**config.mk**
```make
export PLATFORM = asap7
export DESIGN_NAME = high_bit_search_seq
export DESIGN_NICKNAME = d
export VERILOG_FILES = /design/src/rtl/high_bit_search_seq.sv
export SDC_FILE = /design/constraint.sdc
export NUM_CORES = 1
export LEC_CHECK = 0
export ABC_CLOCK_PERIOD_IN_PS = 600
export BUFFER_PORTS_ARGS = -buffer_cell BUFx3_ASAP7_75t_R
export CORE_MARGIN = 1
export CORE_UTILIZATION = 45
export CORNER = WC
export CTS_CLUSTER_SIZE = 24
export DETAILED_ROUTE_END_ITERATION = 10
export PLACE_DENSITY = 0.75
export SYNTH_ARGS = -nofsm -noshare
export SYNTH_HDL_FRONTEND = slang
export SYNTH_SLANG_ARGS = --single-unit
```
**constraint.sdc**
```tcl
# times in ps, capacitances in fF
create_clock -name clk -period 600 [get_ports clk]
set_input_delay 60 -clock clk [delete_from_list [all_inputs] [get_ports clk]]
set_output_delay 60 -clock clk [all_outputs]
set_load 2 [all_outputs]
```
**src/rtl/high_bit_search_seq.sv**
```systemverilog
// Handshaked most-significant-set-bit search: one binary-search halving step per clock.
// Optional HBS_LOW_BIT_EN adds in_mode to select lowest-set-bit search instead.
module high_bit_search_seq #(
   parameter  int INPUT_WIDTH  = 8,
   localparam int RESULT_WIDTH = $clog2(INPUT_WIDTH)
) (
   input  logic                    clk,
   input  logic                    rst,
   input  logic                    in_valid,
   output logic                    in_ready,
   input  logic [INPUT_WIDTH-1:0]  in_data,
`ifdef HBS_LOW_BIT_EN
   input  logic                    in_mode,
`endif
   output logic                    out_valid,
   input  logic                    out_ready,
   output logic [RESULT_WIDTH-1:0] out_index,
   output logic                    out_zero
);

   // Handshake: a transfer happens on a rising edge where valid & ready are both 1.
   typedef enum logic [1:0] {IDLE, SEARCH, DONE} state_t;

   state_t                  state_q, state_d;
   logic [INPUT_WIDTH-1:0]  data_q, data_d;
   logic [RESULT_WIDTH-1:0] size_q, size_d;
   logic [RESULT_WIDTH-1:0] acc_q, acc_d;
   logic                    zero_q, zero_d;
   logic [INPUT_WIDTH-1:0]  cap_word;
   logic [INPUT_WIDTH-1:0]  low_mask;
   logic [INPUT_WIDTH-1:0]  half;
   logic [RESULT_WIDTH-1:0] result;
`ifdef HBS_LOW_BIT_EN
   logic                    mode_q, mode_d;
`endif

   always_comb begin
      cap_word = in_data;
`ifdef HBS_LOW_BIT_EN
      // Lowest-bit search is a highest-bit search on the mirrored word.
      if (in_mode) begin
         for (int i = 0; i < INPUT_WIDTH; i++) begin
            cap_word[i] = in_data[INPUT_WIDTH-1-i];
         end
      end
`endif
   end

   // data_q only ever holds the active 2*size window, so a shift yields the upper half.
   assign low_mask = ({{(INPUT_WIDTH-1){1'b0}}, 1'b1} << size_q) - {{(INPUT_WIDTH-1){1'b0}}, 1'b1};
   assign half     = (data_q >> size_q) & low_mask;

   always_comb begin
      state_d = state_q;
      data_d  = data_q;
      size_d  = size_q;
      acc_d   = acc_q;
      zero_d  = zero_q;
`ifdef HBS_LOW_BIT_EN
      mode_d  = mode_q;
`endif
      case (state_q)
         IDLE: begin
            if (in_valid) begin
               data_d  = cap_word;
               size_d  = RESULT_WIDTH'(INPUT_WIDTH / 2);
               acc_d   = '0;
               zero_d  = (in_data == '0);
`ifdef HBS_LOW_BIT_EN
               mode_d  = in_mode;
`endif
               state_d = SEARCH;
            end
         end
         SEARCH: begin
            if (half != '0) begin
               data_d = half;
               acc_d  = acc_q + size_q;
            end else begin
               data_d = data_q & low_mask;
            end
            size_d = size_q >> 1;
            if (size_q == RESULT_WIDTH'(1)) begin
               state_d = DONE;
            end
         end
         DONE: begin
            if (out_ready) begin
               state_d = IDLE;
            end
         end
         default: state_d = IDLE;
      endcase
   end

   always_ff @(posedge clk) begin
      if (rst) begin
         state_q <= IDLE;
         data_q  <= '0;
         size_q  <= '0;
         acc_q   <= '0;
         zero_q  <= 1'b0;
`ifdef HBS_LOW_BIT_EN
         mode_q  <= 1'b0;
`endif
      end else begin
         state_q <= state_d;
         data_q  <= data_d;
         size_q  <= size_d;
         acc_q   <= acc_d;
         zero_q  <= zero_d;
`ifdef HBS_LOW_BIT_EN
         mode_q  <= mode_d;
`endif
      end
   end

   always_comb begin
      result = acc_q;
`ifdef HBS_LOW_BIT_EN
      if (mode_q) begin
         result = RESULT_WIDTH'(INPUT_WIDTH - 1) - acc_q;
      end
`endif
      // An all-zero word reports index 0 in either search direction.
      if (zero_q) begin
         result = '0;
      end
   end

   assign in_ready  = (state_q == IDLE);
   assign out_valid = (state_q == DONE);
   assign out_index = out_valid ? result : '0;
   assign out_zero  = out_valid & zero_q;

endmodule

```
# Word-level counts from Yosys, hierarchy flattened
# Index checks and enable logic that the tools add are counted.
[word_totals]
elab_cells = 41
latch_bits = 0
reg_bits = 17
out_inout_bits = 6
romBits = 0
inputBits = 12
ramBits = 0
memories = 0
[op_classes]
shift = 2
mux = 14
add_sub_neg = 2
n_mul = 0
n_eq_ne = 7
div = 0
bitwise = 3
reduce_logical = 8
magnitude_cmp = 0
[op_table]
columns = ["operator", "count"]
rows = [
  ["bitwise AND 8 bit", 2],
  ["2-to-1 mux 8 bit", 2],
  ["case mux 8 bit (2 select lines)", 1],
  ["2-to-1 mux 3 bit", 5],
  ["case mux 3 bit (2 select lines)", 2],
  ["zero test 8 bit", 1],
  ["nonzero test 8 bit", 1],
  ["<< shifter 1 x 3 -> 8 bit (first input constant)", 1],
  ["right shift 8 x 3 -> 8 bit", 1],
  ["subtractor 8 x 1 -> 8 bit (second input constant)", 1],
  ["2-to-1 mux 2 bit", 3],
  ["!= test 2 bit (second input constant)", 3],
  ["case mux 2 bit (3 select lines)", 1],
  ["AND reduction 3 bit", 2],
  ["AND reduction 2 bit", 2],
  ["adder 3 bit", 1],
  ["== test 3 x 1 -> 1 bit (second input constant)", 1],
  ["== test 2 x 1 -> 1 bit (second input constant)", 1],
  ["== test 2 bit (second input constant)", 1],
  ["zero test 2 bit", 1],
  ["!= test 2 x 1 -> 1 bit (second input constant)", 1],
  ["nonzero test 2 bit", 1],
  ["bitwise AND 1 bit", 1],
]

# Depth between registers and ports, before layout
# Gate-level depths: netlist of run 1.
[depth]
word_depth = 6
mapped_depth = 9
ltp_nobuf = 6

# Least setup slack after synthesis of run 1
# OpenSTA, ideal clock, no wires.
[synth_path]
path_type = "reg2reg"
startpoint = "register size_q[0]"
endpoint = "register data_q[4]"
path_stages_with_launch = 8
path_buffers = 1
arrival_ps = 391.8
setup_ps = 28.3
setup_slack_ps = 179.9
cell_sequence = "DFFHQNx1 INVx1 AO21x1 OA21x2 AND4x2 BUFx6f AND5x1 OA21x2"
[synth_via]
elab_chain_len = 6
[synth_lines]
columns = ["item", "line", "text"]
rows = [
  ["start: declaration", "26", "logic [RESULT_WIDTH-1:0] size_q, size_d;"],
  ["start signal: assignment", "109", "size_q <= size_d;"],
  ["<< shifter 1 x 3 -> 8 bit", "50", "assign low_mask = ({{(INPUT_WIDTH-1){1'b0}}, 1'b1} << size_q) - {{(INPUT_WIDTH-1){1'b0}}, 1'b1};"],
  ["subtractor 8 x 1 -> 8 bit", "50", ""],
  ["bitwise AND 8 bit", "51", "assign half = (data_q >> size_q) & low_mask;"],
  ["nonzero test 8 bit", "76", "if (half != '0) begin"],
  ["2-to-1 mux 8 bit (*)", "76", ""],
  ["case mux 8 bit (2 select lines) (*)", "62", "case (state_q)"],
  ["end signal: assignment", "108", "data_q <= data_d;"],
  ["end: declaration", "25", "logic [INPUT_WIDTH-1:0] data_q, data_d;"],
]
# Mark *: on every way between the ends. The rest lies on a longest branch, timed or not.
# A chain may end at the register's enable or synchronous reset.

# Final worst setup path of run 1
[layout_path]
startpoint = "register size_q[0]"
endpoint = "register acc_q[2]"
[layout_via]
elab_chain_len = 6
[layout_lines]
columns = ["item", "line", "text"]
rows = [
  ["<< shifter 1 x 3 -> 8 bit", "50", ""],
  ["subtractor 8 x 1 -> 8 bit", "50", ""],
  ["bitwise AND 8 bit", "51", ""],
  ["nonzero test 8 bit", "76", ""],
  ["!= test 2 bit (no source line)", "--", ""],
  ["AND reduction 3 bit (no source line)", "--", ""],
  ["end signal: assignment", "101", "acc_q <= '0;"],
  ["end signal: assignment", "110", "acc_q <= acc_d;"],
  ["end: declaration", "27", "logic [RESULT_WIDTH-1:0] acc_q, acc_d;"],
]
# Parallel ways exist; a longest one is shown, timed or not. The select of a mux whose other input is x is not followed.

==> impl_metrics.ini, run 1 <==
[cells_and_area]
layout-drive-gt1-share = 0.392
register_area_um2 = 4.96
fillers = 212
final_util = 0.529
final_nets = 185
multi_input_area_um2 = 11.9
area_growth_pct = 11.3
antenna_cells = 0

[global_routing]
grt.overflow.total = 0
grt_util_all_layers = 0.0757
first_global_vias = 1485
grt_pass1_wl_um = 676
grt_start_max_net_pins = 16

[clock_tree]
cts-htree-levels = 1
cts_root_buf = BUFx2
postCtsSetupBuffers = 0
clock_path_buffers = 2
ctsResizeCount = 0
clkTransAtPathRegs_ps = 55
tritoncts = built
hold_buffers = 0
insertion_delay_ps = 70
cts_buffers = 3
numClockSinks = 17

[pwr]
power_w = 0.0000631
pwr_density_cell_nw_per_um2 = 2990
pwr-share-clk = 0.298
ir_drop_mv = 0.859
p_sw_frac = 0.289
power_frac_seq = 0.458
combPwrFrac = 0.244
p_sw_w = 0.0000182
internal-power_w = 0.0000446
power.leakage_nw = 263

[sta]
slew_headroom = 0.459
rsz0062_at_grt = no
fin_skew_ps = 7.22
fin_crit_sh = 0.814
slew_violations = 0
tightestPinTransition_ps = 173
fin_tns_setup_ps = 0
period_needed_ps = 489
setup_viol = 0
fmax_ghz = 2.05
hold_viol = 0

[logic_synthesis]
synth.most_common_cell = DFFHQNx1
yosysTopAreaCellShare = 0.261
netlist_instances = 160
yosysTopAreaCell = DFFHQNx1
synthArstFlopShare = 0
yosysUniqueCellTypes = 34
avgSynthCellArea_um2 = 0.119
synth_ff_type = DFFHQNx1
synth_common_cells = 17 x DFFHQNx1, 16 x AO21x1, 16 x INVx1
synth_nets = 173
ys_warn_count = 1
seq_area_frac_synth = 0.261
syn_area_um2 = 19.0
synth_seq_cells = 17
synthTopCellsByArea = DFFHQNx1 26%, AO21x1 7.4%, OA21x2 6.5%

[floorplan]
core_um2 = 39.9
die_h_um = 8.49
rows = 23
pin_count = 18
die_area_um2 = 72.1
die_w_um = 8.49
start_util = 0.476

[status]
status = completed

[detailed_routing]
vias = 1560
drtIter0Drc = 58
drc = 0
ant_nets = 0
drt_pass1_iterations = 3
wl_per_cell_um = 1.86
routed_wl_um = 404
viasPerCell = 7.19

[placed_design]
gp_congestion = 0.508
portBuffers = 17
dp_hpwl_um = 309

[hold_path]
worstHoldPathType = primary input to flop

[worst_setup_path]
required_ps = 648
worst_setup_path_start_kind = flop
critPathMaxFanout = 12
worstPathArrival_ps = 536
endpoint_kind = flop
critical_path_class = flop to flop

[run]
drv_cap = 0
-- path summary, 6_finish.rpt --
check        startpoint        end  slack (ps)  cells past startpoint
min                 rst     zero_q           9                      2
min reg2reg   data_q[0]  data_q[0]         103                      2
max reg2reg   size_q[0]   acc_q[2]         111                      7
max           size_q[0]   acc_q[2]         111                      7
-- kinds of logic after synthesis --
kind of cell | Yosys count | share of synthesized area
buffers and inverters | 30 | 0.113
AND/OR/NAND/NOR | 61 | 0.310
AO/OA/AOI/OAI | 50 | 0.296
adder cells (fa/ha/maj) | 1 | 0.0108
XOR/XNOR | 1 | 0.00845
flip-flops | 17 | 0.261
-- layout make-up --
cell class                      count  area share
Timing Repair Buffer               20      0.0807
Sequential cell                    17       0.235
Clock buffer                        4      0.0200
Multi-Input combinational cell    113       0.562
Inverter                           17      0.0386
Tap cell                           46      0.0635
-- cell usage in the layout (no fill, tap or decap) --
cell type and instances:
OR4x1 5, DFFHQNx1 17, AO221x1 2, AND4x2 5, INVx1 16, AND2x2 13
AO211x2 1, INVx6 1, AOI21x1 4, AND5x1 2, NAND2x2 2, OR3x1 6
FAx1 1, AO22x1 1, AND4x1 2, NOR2x1 8, XNOR2x2 1, AO21x1 16
OR2x2 2, BUFx10 1, OAI21x1 2, OAI22x1 1, AO32x1 5, OA21x2 12
NAND2x1 7, AOI211x1 1, OA31x2 1, AND3x1 7, BUFx2 6, BUFx3 17
AND2x4 1, OA211x2 2, OA22x2 2, NOR3x1 1
-- sequential cells by signal, indices dropped and copies added, names as in the netlist --
name and flops:
acc_q 3, data_q 8, size_q 3, state_q 2, zero_q 1
-- metal layers --
layer	vias to the layer above	global-route usage	routed length, µm
M1	586	-	-
M2	833	0.163	136
M3	121	0.160	211
M4	20	0.0173	36
M5	0	0.0263	20
M6	0	0	0
M7	-	0	0
-- worst max-delay path: stages, from the launching register on --
cell      delay [ps]
DFFHQNx1          92
BUFx2             64
AND2x2            45
AO21x1            29
OA22x2            38
AO21x1            81
AO221x1           76
AO32x1            40
-- through the flow --
stage | worst slack, ps | hold WS [ps] | area [µm²] | std cells
CTS | 120 | 7.38 | 21.1 | 217
finish | 111 | 8.56 | 21.1 | 217
global placement | 139 | 90.3 | 20.7 | 213
floorplan | 180 | 78.4 | 19.0 | 160
global route | 103 | 6.01 | 21.1 | 217
detailed placement | 130 | 90.6 | 20.7 | 213
-- power groups by stage --
| stage | logic (W) | clock network (W) | registers, W |
|---|---|---|---|
| 2_1_floorplan | 0.0000135 | 0 | 0.0000297 |
| 3_3_place_gp | 0.0000150 | 0 | 0.0000300 |
| 3_5_place_dp | 0.0000152 | 0 | 0.0000300 |
| 4_1_cts | 0.0000153 | 0.0000188 | 0.0000289 |
| 5_1_grt | 0.0000160 | 0.0000196 | 0.0000290 |
| 6_report | 0.0000154 | 0.0000188 | 0.0000289 |
Note: power is estimated with default switching activity, not from simulation.
==> run 2, diff against run 1 <==
Settings changed: ABC_AREA set to 1, ABC_CLOCK_PERIOD_IN_PS 600 to 464.
Clock period 600 ps to 464 ps, I/O delays scaled along.
==> impl_metrics.ini, run 2 <==
[run]
drv_cap = 0

[logic_synthesis]
synthArstFlopShare = 0
synth_seq_cells = 17
synth_ff_type = DFFHQNx1
netlist_instances = 168
synth_common_cells = 19 x AOI21x1, 18 x INVx1, 18 x NAND2x1
seq_area_frac_synth = 0.251
yosysUniqueCellTypes = 30
avgSynthCellArea_um2 = 0.118
synthTopCellsByArea = DFFHQNx1 25%, AOI21x1 11%, NAND2x1 8.0%
yosysTopAreaCellShare = 0.251
ys_warn_count = 1
synth_nets = 181
syn_area_um2 = 19.8
synth.most_common_cell = AOI21x1
yosysTopAreaCell = DFFHQNx1

[worst_setup_path]
worstPathArrival_ps = 488
cpPeakStageDelay_ps = 96
critPathMaxFanout = 10
cp_num_buf_inv = 1
critical_path_class = flop to flop
cp_num_cells = 8
worstRegToRegCells = 8
required_ps = 509
worst_setup_path_start_kind = flop
critPathTopFamily = compound AO/OA/AOI/OAI gates
path_cells = BUFx3 -> NAND2x1 -> OAI22x1 -> OAI21x1 -> AOI21x1 -> NOR3x1 -> OAI21x1 -> AOI21x1
endpoint_kind = flop
slowest_stage = DFFHQNx1

[cells_and_area]
antenna_cells = 0
area_growth_pct = 13.8
fillers = 222
finalInstanceArea_um2 = 22.5
final_cell_mix = 19 x AOI21x1, 19 x BUFx3, 18 x INVx1, 18 x NAND2x1, 16 x NOR2x1
top_regs = data_q x8, acc_q x3, size_q x3
largest-register = data_q
layout-drive-gt1-share = 0.307
final_nets = 203
largest_reg_flops = 8

[clock_tree]
tritoncts = built
clkTransAtPathRegs_ps = 52
cts-htree-levels = 1
insertion_delay_ps = 68
numClockSinks = 17
cts_root_buf = BUFx2
hold_buffers = 0
cts_buffers = 3
clock_path_buffers = 2

[detailed_routing]
ant_nets = 0
drtIter0Drc = 31
routed_wl_um = 395
vias = 1491
drt_pass1_iterations = 4
wl_per_cell_um = 1.67
drc = 0
viasPerCell = 6.29

[pwr]
ir_drop_mv = 1.02
pwr-share-clk = 0.205
power.leakage_nw = 266
p_sw_frac = 0.373
p_sw_w = 0.0000430
power_frac_seq = 0.393
pwr_density_cell_nw_per_um2 = 5130
combPwrFrac = 0.402
internal-power_w = 0.0000720

[sta]
period_needed_ps = 443
fmax_ghz = 2.26
tightestPinTransition_ps = 140
fin_skew_ps = 6.86
fin_crit_sh = 0.955
slew_headroom = 0.563
slew_violations = 0
hold_viol = 0
fin_tns_setup_ps = 0
setup_viol = 0
rsz0062_at_grt = no

[floorplan]
start_util = 0.463
die_area_um2 = 74.4
pin_count = 18
die_w_um = 8.63
core_um2 = 42.7
rows = 24
die_h_um = 8.63

[placed_design]
portBuffers = 17
gp_congestion = 0.510
dp_hpwl_um = 327
placed_cell_area_um2 = 22.0

[global_routing]
grt_start_max_net_pins = 21
grt.overflow.total = 0
first_global_vias = 1487
grt_pass1_wl_um = 671
grt_util_all_layers = 0.0687

[hold_path]
whs_path_depth = 2
worstHoldPathType = primary input to flop

[status]
status = completed
run 2: cells by family (layout without fill, tap and decap cells):
family | Yosys count | after routing | synth area share
fa+ha+maj | 1 | 1 | 0.0103
flops | 17 | 17 | 0.251
simple gates | 64 | 64 | 0.298
buf+inv | 30 | 51 | 0.119
compound gates | 55 | 55 | 0.314
xor+xnor | 1 | 1 | 0.00812
run 2: power by group through the flow:
stage	registers (W)	clock network, W	logic [W]
final	0.0000453	0.0000237	0.0000464
after global routing	0.0000457	0.0000248	0.0000486
after CTS	0.0000452	0.0000240	0.0000465
after detailed placement	0.0000467	0	0.0000463
after global placement	0.0000466	0	0.0000459
after floorplan	0.0000453	0	0.0000410
run 2: layer usage:
metal,track usage,up-vias,wire length (µm)
M1,-,597,-
M2,0.150,804,147
M3,0.140,80,198
M4,0.0212,10,38
M5,0.0211,0,11
M6,0,0,0
M7,0,-,0
run 2: final timing paths:
check / start / to / slack [ps]
min: rst / state_q[0] / 5
min reg2reg: data_q[2] / data_q[2] / 107
max reg2reg: size_q[0] / acc_q[1] / 21
max: size_q[0] / acc_q[1] / 21
run 2: timing repair:
action,in CTS,in global routing
setup buffers,0,0
resized for setup,0,2
endpoints found under the setup margin,0,6
run 2: per-stage QoR:
step | setup slack (ps) | hold WS (ps) | utilization | cells | power [W]
after floorplan | 71.8 | 59.6 | - | 168 | 0.0000863
after global placement | 36.0 | 87.1 | 0.516 | 233 | 0.0000925
after detailed placement | 25.9 | 88.7 | 0.516 | 233 | 0.0000930
after CTS | 17.9 | 5.11 | 0.526 | 237 | 0.000116
after global routing | 0.914 | 1.60 | 0.527 | 237 | 0.000119
final | 21.1 | 5.01 | 0.527 | 237 | 0.000115
run 2: final cells by class:
type                       count  area (µm²)  share of cell area
sequential                    17        4.99               0.222
timing repair buffer          25        2.10              0.0934
inverter                      22        1.12              0.0499
clock buffer                   4       0.423              0.0188
multi-input combinational    121        12.5               0.554
tap                           48        1.40              0.0623
run 2: worst reg2reg max path, delay by kind of cell (launching register included):
kind / cells / stage delay, ps
AO/OA/AOI/OAI: 5 / 144
AND/OR/NAND/NOR: 2 / 124
flip-flops: 1 / 96
buffers and inverters: 1 / 56
==> run 3, diff against run 2 <==
Settings changed: ABC_AREA 1 to unset.
==> impl_metrics.ini, run 3 (synthesis results as in run 1) <==
[worst_setup_path]
endpoint_kind = flop
worstPathArrival_ps = 501
critPathTopFamily = compound AO/OA/AOI/OAI gates
path_cells = BUFx2 -> AND2x2 -> AO21x1 -> OA22x2 -> AO21x1 -> AO221x1 -> AO32x1
worst_setup_path_start_kind = flop
critPathMaxFanout = 11
critical_path_class = flop to flop
r2r_slack_ps = 10
cpPeakStageDelay_ps = 94
slowest_stage = DFFHQNx1
crit_top_cell = AO21x1
required_ps = 511
cp_num_buf_inv = 1

[sta]
fmax_ghz = 2.20
fin_crit_sh = 0.978
setup_viol = 0
slew_violations = 0
fin_ws_ps = 10.3
tightestPinTransition_ps = 169
holdWs_ps = 7.88
fin_skew_ps = 5.55
period_needed_ps = 454
slew_headroom = 0.472
fin_tns_setup_ps = 0
hold_viol = 0
rsz0062_at_grt = no

[global_routing]
grt_util_all_layers = 0.0750
grt_start_max_net_pins = 16
grt.overflow.total = 0
grt_pass1_wl_um = 669
first_global_vias = 1513

[clock_tree]
tritoncts = built
ctsResizeCount = 0
clock_path_buffers = 2
cts_root_buf = BUFx2
clkTransAtPathRegs_ps = 48
postCtsSetupBuffers = 0
cts-htree-levels = 1
numClockSinks = 17
cts_buffers = 3
insertion_delay_ps = 67
hold_buffers = 1

[floorplan]
die_area_um2 = 72.1
rows = 23
pin_count = 18
die_w_um = 8.49
start_util = 0.476
core_um2 = 39.9
die_h_um = 8.49

[placed_design]
gp_congestion = 0.496
place.detailed.instances = 219
place_ws_ps = 20.8
dp_hpwl_um = 309
portBuffers = 17

[status]
status = completed

[detailed_routing]
ant_nets = 0
drt_pass1_iterations = 2
routed_wl_um = 406
wl_per_cell_um = 1.81
drtIter0Drc = 13
vias = 1554
drc = 0
viasPerCell = 6.94

[pwr]
pwr-share-clk = 0.236
power.leakage_nw = 272
p_sw_frac = 0.298
p_sw_w = 0.0000225
ir_drop_mv = 1.08
pwr_density_cell_nw_per_um2 = 3500
internal-power_w = 0.0000527
combPwrFrac = 0.271
power_frac_seq = 0.493

[cells_and_area]
fillers = 212
final_nets = 192
register_area_um2 = 4.96
layout-drive-gt1-share = 0.416
largest_reg_flops = 8
stdcell_count = 224
antenna_cells = 0
top_regs = data_q x8, acc_q x3, size_q x3
final_cell_mix = 19 x BUFx3, 17 x DFFHQNx1, 16 x INVx1, 16 x AO21x1, 13 x AND2x2
layout_commonest_cell = BUFx3
area_growth_pct = 13.4
multi_input_area_um2 = 11.9
largest-register = data_q

[hold_path]
worstHoldPathType = primary input to flop

[run]
drv_cap = 0
## run 3: cell count changes in the layout (fill, tap and decap cells not counted), moves of 3 or more
cell     delta
AOI21x1    -15
NAND2x1    -11
NOR2x1      -8
AND4x2      +5
OA21x2      +5
OAI21x1     -5
OR3x1       +5
AND3x1      -4
AO32x1      +3
BUFx2       +3
OR4x1       +3
## run 3: area by class of cell
class,count,area share
flip-flops and latches,17,0.230
clock buffers,4,0.0135
multi-input cells,113,0.552
well taps,46,0.0623
repair buffers,27,0.104
inverters,17,0.0379
## run 3: through the flow
stage | area [µm²] | util | power [W]
4_1_cts | 21.5 | 0.540 | 0.0000753
2_1_floorplan | 19.0 | - | 0.0000557
3_5_place_dp | 21.2 | 0.531 | 0.0000587
3_3_place_gp | 21.2 | 0.531 | 0.0000585
5_1_grt | 21.5 | 0.540 | 0.0000774
6_report | 21.5 | 0.540 | 0.0000755
## run 3: layer usage
layer  track usage  up-vias  wire length (µm)  part of all wire
M2           0.160      834               149              0.37
M4          0.0179       16                39             0.096
M7               0        -                 0                 0
M3           0.161      104               199              0.49
M6               0        0                 0                 0
M5          0.0238        0                17             0.042
M1               -      600                 -                 -
## run 3: worst register-to-register path: cells and delay by family, from the launching register on
| kind | cells | stage delay [ps] |
|---|---|---|
| buffers and inverters | 1 | 51 |
| AO/OA/AOI/OAI | 5 | 253 |
| AND/OR/NAND/NOR | 1 | 37 |
| flip-flops | 1 | 94 |
## run 3: power by group through the flow
stage                logic, W  registers [W]  clock network, W
finish              0.0000205      0.0000372         0.0000178
global route        0.0000213      0.0000373         0.0000188
CTS                 0.0000203      0.0000372         0.0000178
detailed placement  0.0000201      0.0000386                 0
global placement    0.0000200      0.0000385                 0
floorplan           0.0000174      0.0000384                 0
## run 3: path summary, 6_finish.rpt
| check | depth (start not counted) | from | endpoint |
|---|---|---|---|
| min reg2reg | 2 | data_q[0] | data_q[0] |
| min | 3 | out_ready | state_q[1] |
| max | 7 | size_q[0] | acc_q[2] |
| max reg2reg | 7 | size_q[0] | acc_q[2] |
